<file path="src/rtl/sha256_msg_padder.sv">
// sha256_msg_padder
//   Loads a byte-stream message into the byte-addressed SHA-256 message RAM,
//   then appends the standard padding: 0x80, zero fill up to the next
//   address a with a mod 64 == 56, and the 64-bit big-endian bit length.
//   One RAM write is issued per cycle. The block count is reported on done.
//
// Optional feature (macro SHA_PAD_LEN_OUT_EN):
//   When defined, adds output msg_len_bytes[10:0]. It carries the message
//   length in bytes, loads on done, holds until the next start and resets
//   to 0. When undefined, the port and its register do not exist.
//
// Ports:
//   clk, rst         clock, asynchronous active-high reset
//   start            pulse; starts a new message (IDLE, DONE or ERROR only)
//   in_valid/in_data message byte stream; in_ready is high only in LOAD
//   in_end           end-of-message strobe (LOAD only)
//   ram_we/ram_waddr/ram_wdata   byte write port of the message RAM
//   busy             high while loading or padding
//   done             one-cycle pulse once the padded message is in RAM
//   num_blocks       number of 512-bit blocks, valid from done to next start
//   err              sticky overflow flag, cleared by start or rst
module sha256_msg_padder #(
  parameter int RAM_BYTES     = 1024,
  parameter int MAX_MSG_BYTES = RAM_BYTES - 9
) (
  input  logic        clk,
  input  logic        rst,
  input  logic        start,
  input  logic        in_valid,
  input  logic [7:0]  in_data,
  output logic        in_ready,
  input  logic        in_end,
  output logic        ram_we,
  output logic [9:0]  ram_waddr,
  output logic [7:0]  ram_wdata,
  output logic        busy,
  output logic        done,
  output logic [4:0]  num_blocks,
  output logic        err
`ifdef SHA_PAD_LEN_OUT_EN
  ,
  output logic [10:0] msg_len_bytes
`endif
);

  if ((RAM_BYTES % 64) != 0) begin : g_bad_ram_size
    $error("RAM_BYTES must be a multiple of 64");
  end

  localparam logic [10:0] MAX_N = 11'(MAX_MSG_BYTES);

  typedef enum logic [2:0] {
    S_IDLE,
    S_LOAD,
    S_PAD80,
    S_PADZERO,
    S_LEN,
    S_DONE,
    S_ERROR
  } state_t;

  state_t      state;
  logic [10:0] n;        // message bytes accepted so far
  logic [10:0] addr;     // write address during PADZERO and LEN
  logic [10:0] n_nx;
  logic [10:0] addr_nx;
  logic        accept;
  logic        overflow;

  // Byte k (0 = most significant) of the 64-bit bit length 8*nb.
  // Shift amount is 8*(7-k); for a 3-bit k, 7-k equals ~k.
  function automatic logic [7:0] len_byte(input logic [10:0] nb, input logic [2:0] k);
    logic [63:0] l;
    logic [5:0]  sh;
    l  = {50'd0, nb, 3'd0};
    sh = {~k, 3'b000};
    return 8'(l >> sh);
  endfunction

  assign n_nx     = n + 11'd1;
  assign addr_nx  = addr + 11'd1;
  assign accept   = (state == S_LOAD) && in_valid;
  assign overflow = accept && (n == MAX_N);

  assign in_ready = (state == S_LOAD);
  assign busy     = (state == S_LOAD) || (state == S_PAD80) ||
                    (state == S_PADZERO) || (state == S_LEN);

  // Write port: data bytes pass straight through on the handshake; padding
  // bytes come from the pad states. Decoded from registered state only, so
  // an asynchronous reset removes any write immediately.
  always_comb begin
    ram_we    = 1'b0;
    ram_waddr = '0;
    ram_wdata = '0;
    case (state)
      S_LOAD: begin
        if (accept && !overflow) begin
          ram_we    = 1'b1;
          ram_waddr = n[9:0];
          ram_wdata = in_data;
        end
      end
      S_PAD80: begin
        ram_we    = 1'b1;
        ram_waddr = n[9:0];
        ram_wdata = 8'h80;
      end
      S_PADZERO: begin
        ram_we    = 1'b1;
        ram_waddr = addr[9:0];
        ram_wdata = 8'h00;
      end
      S_LEN: begin
        // Length field starts on an 8-byte boundary, so addr[2:0] is the byte index.
        ram_we    = 1'b1;
        ram_waddr = addr[9:0];
        ram_wdata = len_byte(n, addr[2:0]);
      end
      default: ;
    endcase
  end

  always_ff @(posedge clk or posedge rst) begin
    if (rst) begin
      state      <= S_IDLE;
      n          <= '0;
      addr       <= '0;
      done       <= 1'b0;
      num_blocks <= '0;
      err        <= 1'b0;
`ifdef SHA_PAD_LEN_OUT_EN
      msg_len_bytes <= '0;
`endif
    end else begin
      done <= 1'b0;
      case (state)
        S_IDLE, S_DONE, S_ERROR: begin
          if (start) begin
            state      <= S_LOAD;
            n          <= '0;
            err        <= 1'b0;
            num_blocks <= '0;
`ifdef SHA_PAD_LEN_OUT_EN
            msg_len_bytes <= '0;
`endif
          end
        end
        S_LOAD: begin
          if (overflow) begin
            err   <= 1'b1;
            state <= S_ERROR;
          end else begin
            // A byte coinciding with in_end is counted before padding starts.
            if (accept) n <= n_nx;
            if (in_end) state <= S_PAD80;
          end
        end
        S_PAD80: begin
          addr  <= n_nx;
          state <= (n_nx[5:0] == 6'd56) ? S_LEN : S_PADZERO;
        end
        S_PADZERO: begin
          addr <= addr_nx;
          if (addr_nx[5:0] == 6'd56) state <= S_LEN;
        end
        S_LEN: begin
          addr <= addr_nx;
          if (addr[2:0] == 3'd7) begin
            state      <= S_DONE;
            done       <= 1'b1;
            num_blocks <= addr_nx[10:6];  // (a+8)/64
`ifdef SHA_PAD_LEN_OUT_EN
            msg_len_bytes <= n;
`endif
          end
        end
        default: state <= S_IDLE;
      endcase
    end
  end

endmodule

</file>
<file path="config.mk">
export PLATFORM = asap7
export DESIGN_NAME = sha256_msg_padder
export DESIGN_NICKNAME = d
export VERILOG_FILES = /design/src/rtl/sha256_msg_padder.sv
export SDC_FILE = /design/constraint.sdc
export NUM_CORES = 1
export LEC_CHECK = 0
export BUFFER_PORTS_ARGS = -buffer_cell BUFx2_ASAP7_75t_R
export CAP_MARGIN = 20
export CORE_MARGIN = 0.5
export CORE_UTILIZATION = 53
export CORNER = BC
export CTS_BUF_LIST = BUFx8_ASAP7_75t_R
export DETAILED_ROUTE_END_ITERATION = 6
export HOLD_SLACK_MARGIN = 12.0
export PLACE_DENSITY = 0.79
export SLEW_MARGIN = 25
export SYNTH_ARGS = -nofsm -noshare
export SYNTH_HDL_FRONTEND = slang
export SYNTH_SLANG_ARGS = --single-unit
</file>
<file path="constraint.sdc">
# times in ps, capacitances in fF
create_clock -name clk -period 247 [get_ports clk]
set_clock_uncertainty 20 [all_clocks]
set_input_delay 24.7 -clock clk [delete_from_list [all_inputs] [get_ports clk]]
set_output_delay 24.7 -clock clk [all_outputs]
set_load 3 [all_outputs]
</file>
==> metrics.yaml, run 1 <==
cpPeakStageDelay_ps: 47
synthXorXnorAreaFrac: 0.06116
fin_crit_ps: 269.4
cts.sinks: 32
syn_area_um2: 34.09
p_sw_mw: 0.5691
p_int_mw: 0.7475
synth-seq-area-share: 0.3559
critPathMaxFanout: 7
power.ir.vdd_worst_mv: 6.096
synthArstFlopShare: 1.000
path_delay_family: "simple AND/OR/NAND/NOR gates"
crit_chain: "OR4x1, OR5x2, AND2x4, AO222x2, BUFx6f"
design.core.area_um2: 62.15
synth_fa_ha_area_frac: 0
final_nets: 370
track_usage: 0.1235
drive_above_1_share: 0.4302
fin_cells: 416
io_buffers: 40
required_ps: 202
grt_setup_unrepaired: "true"
grt_overflow_total: 0
fmax_ghz: 3.712
path_buf_inv: 1
top_layer: "M5"
cts_max_path_buffers: 2
m4_length_um: 94
area_growth_syn_to_layout_pct: 30.84
num_vias: 2892
layout_common_cells: "BUFx3, INVx1, DFFASRHQNx1, TIEHIx1, BUFx2"
powerDensity_nw_per_um2: 29520
grt_pass1_wl_mm: 1.212
drtAntennaViolNets: 0
clkPwrFrac: 0.136
cap_viol_max_count: 0
fp-row-count: 29
hpwl_um: 570.7
slowest_stage: "OR5x2"
start_util: 0.5484
synth-simple-area-share: 0.1818
wl_um: 764
drt-wirelength-per-cell_um: 1.837
finalWorstSetupSlack_ps: -22.42
finalHoldViolCount: 0
synth_compound_area_frac: 0.2956
m2_length_um: 255
diodes: 0
comb_power_share: 0.665
swShare: 0.4322
power_frac_seq: 0.199
power.leakage_nw: 27.23
via_per_inst: 6.952
status: "complete, but fails checks"
drc_errors: 0
die_x_um: 9.019
firstDrtPassIters: 4
die_h_um: 9.019
grt_max_degree: 18
final_max_slew_viol_count: 0
place_congestion: 0.5831
grt_pass1_vias: 2576
design.portCount: 41
synth.distinct_cells: 36
m3WireLength_um: 392
syn_area_per_cell_um2: 0.1353
synth_ff_type: "DFFASRHQNx1"
critical_path_class: "flop to output pin"
path_clk_slew_ps: 10
worst_setup_path_start_kind: "flop"
violations: "setup timing"
critPathCaptureType: "output pin"
hold_path.class: "input pin to flop"
drtIter0Drc: 95
synth_comb_area_leader: "compound AO/OA/AOI/OAI gates"
cts-root-buf: "BUFx8"
setup_viol: 25
worstMarginPinSlew_ps: 95.25
cts_tree: "done"
finalCritPeriodShare: 1.091
critPathArrivalTime_ps: 225
clock_latency_ps: 36
ys_warn_count: 1
final_common_cell: "BUFx3"
synth_cells: 252
power_mw: 1.317
die_area_um2: 81.34
cts_buffers: 5
slew_headroom: 0.7023
dp_cells: 388
h-tree-depth: 2
synth-seq-cells: 32
cell families after synthesis:
logic type / count (synthesis)
AOI/OAI and AO/OA: 83
and+or+nand+nor: 66
buffers and inverters: 57
DFF: 32
xor gates and xnor gates: 13
other: 1
synthesized netlist by cell type (10+ instances only):
| cell type | count | area (µm²) |
|---|---|---|
| OAI21x1 | 11 | 1.283 |
| INVx1 | 31 | 1.356 |
| OA21x2 | 10 | 1.021 |
| OR3x1 | 10 | 0.8748 |
| XNOR2x2 | 11 | 1.764 |
| OAI22x1 | 16 | 2.333 |
| AO21x1 | 16 | 1.400 |
| AND3x1 | 10 | 0.8748 |
| BUFx2 | 17 | 1.239 |
| NAND2x1 | 10 | 0.8748 |
| DFFASRHQNx1 | 32 | 12.13 |
final timing paths:
| path | cells past startpoint | from | slack (ps) | end |
|---|---|---|---|---|
| max reg2reg | 7 | n[7] | -11 | state[2] |
| max in group asynchronous | 5 | rst | 134 | n[3] |
| min reg2reg | 1 | num_blocks[1] | 19 | num_blocks[1] |
| max | 5 | n[7] | -22 | ram_wdata[3] |
| min in group asynchronous | 4 | rst | 14 | num_blocks[2] |
| min | 5 | in_end | 13 | state[2] |
power by group through the flow:
stage,logic (mW),registers [mW],clock network [mW]
after floorplan,0.672,0.250,0
after global placement,0.765,0.274,0
after detailed placement,0.770,0.275,0
after CTS,0.856,0.261,0.181
after global routing,0.905,0.264,0.187
final,0.876,0.261,0.179
repair_timing:
| item | CTS | global route |
|---|---|---|
| hold endpoints to repair | 22 | 0 |
| gates cloned | 1 | 0 |
| setup buffers | 11 | 5 |
| endpoints found under the setup margin | 20 | 26 |
| pin swaps | 13 | 16 |
| hold buffers | 5 | 0 |
| gates resized for setup | 28 | 9 |
per-stage QoR:
stage | area [µm²] | hold slack [ps] | utilization | TNS [ps] | setup slack [ps]
floorplan | 35.50 | 11.30 | - | -70.23 | -9.111
global placement | 40.71 | 18.09 | 0.6549 | -5.740 | -5.740
detailed placement | 40.71 | 18.74 | 0.6549 | -10.86 | -9.584
CTS | 44.06 | 12.01 | 0.7089 | -366.6 | -24.93
global route | 44.60 | 12.22 | 0.7176 | -533.8 | -26.61
finish | 44.60 | 12.78 | 0.7176 | -416.2 | -22.42
sequential cells by signal, summed over array words and instances (netlist names):
| signal | count |
|---|---|
| addr | 11 |
| done | 1 |
| n | 11 |
| err | 1 |
| num_blocks | 5 |
| state | 3 |
worst reg2reg max path, stage by stage, from the launching register on:
cell,delay (ps)
DFFASRHQNx1,42
OR4x1,31
OR5x2,47
BUFx3,19
BUFx6f,13
OR5x1,32
OA211x2,29
AOI22x1,10
cell type report:
cell class              count  area (µm²)
multi-input cells         163       18.75
fillers                   331       17.55
flip-flops and latches     32       12.13
repair buffers             91       8.077
well taps                  58       1.691
inverters                  32       1.414
tie cells                  32       1.400
clock buffers               6       1.050
clock inverters             2     0.08748
layer usage:
| layer | up-vias | GRT usage |
|---|---|---|
| M1 | 1068 | - |
| M2 | 1550 | 0.2763 |
| M3 | 242 | 0.2653 |
| M4 | 32 | 0.02351 |
| M5 | 0 | 0.03430 |
| M6 | 0 | 0 |
| M7 | - | 0 |
No activity file was read; power rests on OpenSTA's default activity.
==> run 2: changes to the inputs <==
--- a/config.mk
+++ b/config.mk
@@ -8,12 +8,12 @@
 export BUFFER_PORTS_ARGS = -buffer_cell BUFx2_ASAP7_75t_R
 export CAP_MARGIN = 20
 export CORE_MARGIN = 0.5
-export CORE_UTILIZATION = 53
+export CORE_UTILIZATION = 47
 export CORNER = BC
 export CTS_BUF_LIST = BUFx8_ASAP7_75t_R
 export DETAILED_ROUTE_END_ITERATION = 6
 export HOLD_SLACK_MARGIN = 12.0
-export PLACE_DENSITY = 0.79
+export PLACE_DENSITY = 0.72
 export SLEW_MARGIN = 25
 export SYNTH_ARGS = -nofsm -noshare
 export SYNTH_HDL_FRONTEND = slang
==> metrics.yaml, run 2 (same netlist as run 1, synthesis figures left out) <==
status: "complete, but fails checks"
violations: "setup timing"
cpPeakStageDelay_ps: 49  # +2 ps
die_x_um: 9.516  # +5.5%
drive_above_1_share: 0.4225  # -0.007632
area_growth_syn_to_layout_pct: 29.00
path_buf_inv: 1  # unchanged
place_congestion: 0.5766  # -1.1%
design.portCount: 41  # unchanged
design.core.area_um2: 70.51  # +13%
setup_viol: 20  # -20%
wl_um: 792  # +3.7%
drtAntennaViolNets: 0  # unchanged
hpwl_um: 593.3  # +4.0%
fp-row-count: 31  # +6.9%
path_clk_slew_ps: 13  # +3 ps
num_vias: 2853  # -1.3%
start_util: 0.4835  # -0.06498
critPathCaptureType: "output pin"
critPathArrivalTime_ps: 223  # -2 ps
m3WireLength_um: 407  # +3.8%
cts_buffers: 5  # unchanged
fmax_ghz: 3.739  # +0.74%
final_common_cell: "BUFx3"
critPathMaxFanout: 5  # -2
layout_common_cells: "BUFx3, DFFASRHQNx1, TIEHIx1, BUFx2, INVx1"
cts_max_path_buffers: 2  # unchanged
crit_chain: "OR3x2, OR5x2, AND2x4, AO222x2, BUFx6f"
drt-wirelength-per-cell_um: 1.899  # +3.4%
drtIter0Drc: 44  # -54%
final_nets: 367  # -0.81%
cts-root-buf: "BUFx8"
grt_pass1_vias: 2603  # +1.0%
tns_ps: -347.9  # +68.31 ps
clock_latency_ps: 37  # about the same
die_area_um2: 90.55  # +11%
grt_overflow_total: 0  # unchanged
whs_ps: 12.19  # -0.5892 ps
slowest_stage: "OR5x2"
cts_tree: "done"
cap_viol_max_count: 0  # unchanged
h-tree-depth: 2  # unchanged
track_usage: 0.1131  # -0.01042
m4_length_um: 92  # -2.1%
critical_path_class: "flop to output pin"
finalHoldViolCount: 0  # unchanged
finalCritPeriodShare: 1.083  # -0.008029
power.leakage_nw: 25.82  # -5.2%
reg_top3: "addr (11), n (11), num_blocks (5)"
diodes: 0  # unchanged
powerDensity_nw_per_um2: 29620  # +0.35%
grt_setup_unrepaired: "true"
final_max_slew_viol_count: 0  # unchanged
power.ir.vdd_worst_mv: 6.563  # +7.7%
drc_errors: 0  # unchanged
path_delay_family: "simple AND/OR/NAND/NOR gates"
slew_headroom: 0.7036  # +0.001274
finalWorstSetupSlack_ps: -20.44  # +1.983 ps
grt_pass1_wl_mm: 1.248  # +3.0%
firstDrtPassIters: 4  # unchanged
worstMarginPinSlew_ps: 94.84  # -0.4078 ps
io_buffers: 40  # unchanged
grt_max_degree: 19  # +1
cts.sinks: 32  # unchanged
fin_crit_ps: 267.4  # -1.983 ps
die_h_um: 9.516  # +5.5%
required_ps: 202  # about the same
via_per_inst: 6.842  # -1.6%
m2_length_um: 275  # +7.8%
worst_setup_path_start_kind: "flop"
fill_cells: 401  # +21%
hold_path.class: "input pin to asynchronous set/reset pin"
==> run 2: power by group <==
part | total [mW] | leakage, nW | internal [mW] | switching, mW
clock network | 0.177 | 0.908 | 0.0973 | 0.0800
registers | 0.258 | 3.37 | 0.215 | 0.0429
logic | 0.867 | 21.5 | 0.411 | 0.457
==> run 2: timing repair <==
item	in CTS	in global routing
setup buffers	6	2
endpoints found under the setup margin	20	26
hold endpoints to repair	22	0
gates cloned	2	0
hold buffers	6	0
gates resized for setup	21	1
pin swaps	9	5
==> run 2: metrics by stage <==
| step | util | area (µm²) | cells | setup slack [ps] | power (mW) |
|---|---|---|---|---|---|
| 4_1_cts | 0.6212 | 43.80 | 416 | -20.85 | 1.278 |
| 3_5_place_dp | 0.5815 | 41.00 | 394 | -3.060 | 1.053 |
| 2_1_floorplan | - | 35.50 | 283 | -9.111 | 0.9227 |
| 3_3_place_gp | 0.5815 | 41.00 | 394 | 1.356 | 1.048 |
| 6_report | 0.6237 | 43.97 | 417 | -20.44 | 1.303 |
| 5_1_grt | 0.6237 | 43.97 | 417 | -27.34 | 1.339 |
==> run 2: worst min-delay path, cell delays in order <==
cell and delay, ps:
BUFx2 10, BUFx2 12, BUFx2 12, INVx1 35
==> run 2: area by class of cell <==
class	instances	area [µm²]	area share
Multi-Input combinational cell	164	18.75	0.4264
Sequential cell	32	12.13	0.2759
Timing Repair Buffer	87	7.377	0.1678
Tap cell	62	1.808	0.04111
Inverter	32	1.414	0.03216
Tie cell	32	1.400	0.03183
Clock buffer	5	0.8748	0.01989
Clock inverter	3	0.2187	0.004973
==> run 2: routing by layer <==
layer / share of wire / GRT usage
M7: 0 / 0
M2: 0.35 / 0.2603
M5: 0.020 / 0.02443
M6: 0 / 0
M3: 0.51 / 0.2359
M4: 0.12 / 0.02948
==> run 2: worst paths after layout <==
path / startpoint / end / slack (ps) / cells past startpoint
setup / recovery: n[0] / ram_wdata[3] / -20 / 5
hold / removal: rst / addr[8] / 12 / 4
setup reg to reg: n[0] / state[2] / -5 / 6
hold reg to reg: num_blocks[2] / num_blocks[2] / 19 / 1
max in group asynchronous: rst / n[6] / 134 / 5
min in group clk: in_valid / n[6] / 15 / 4
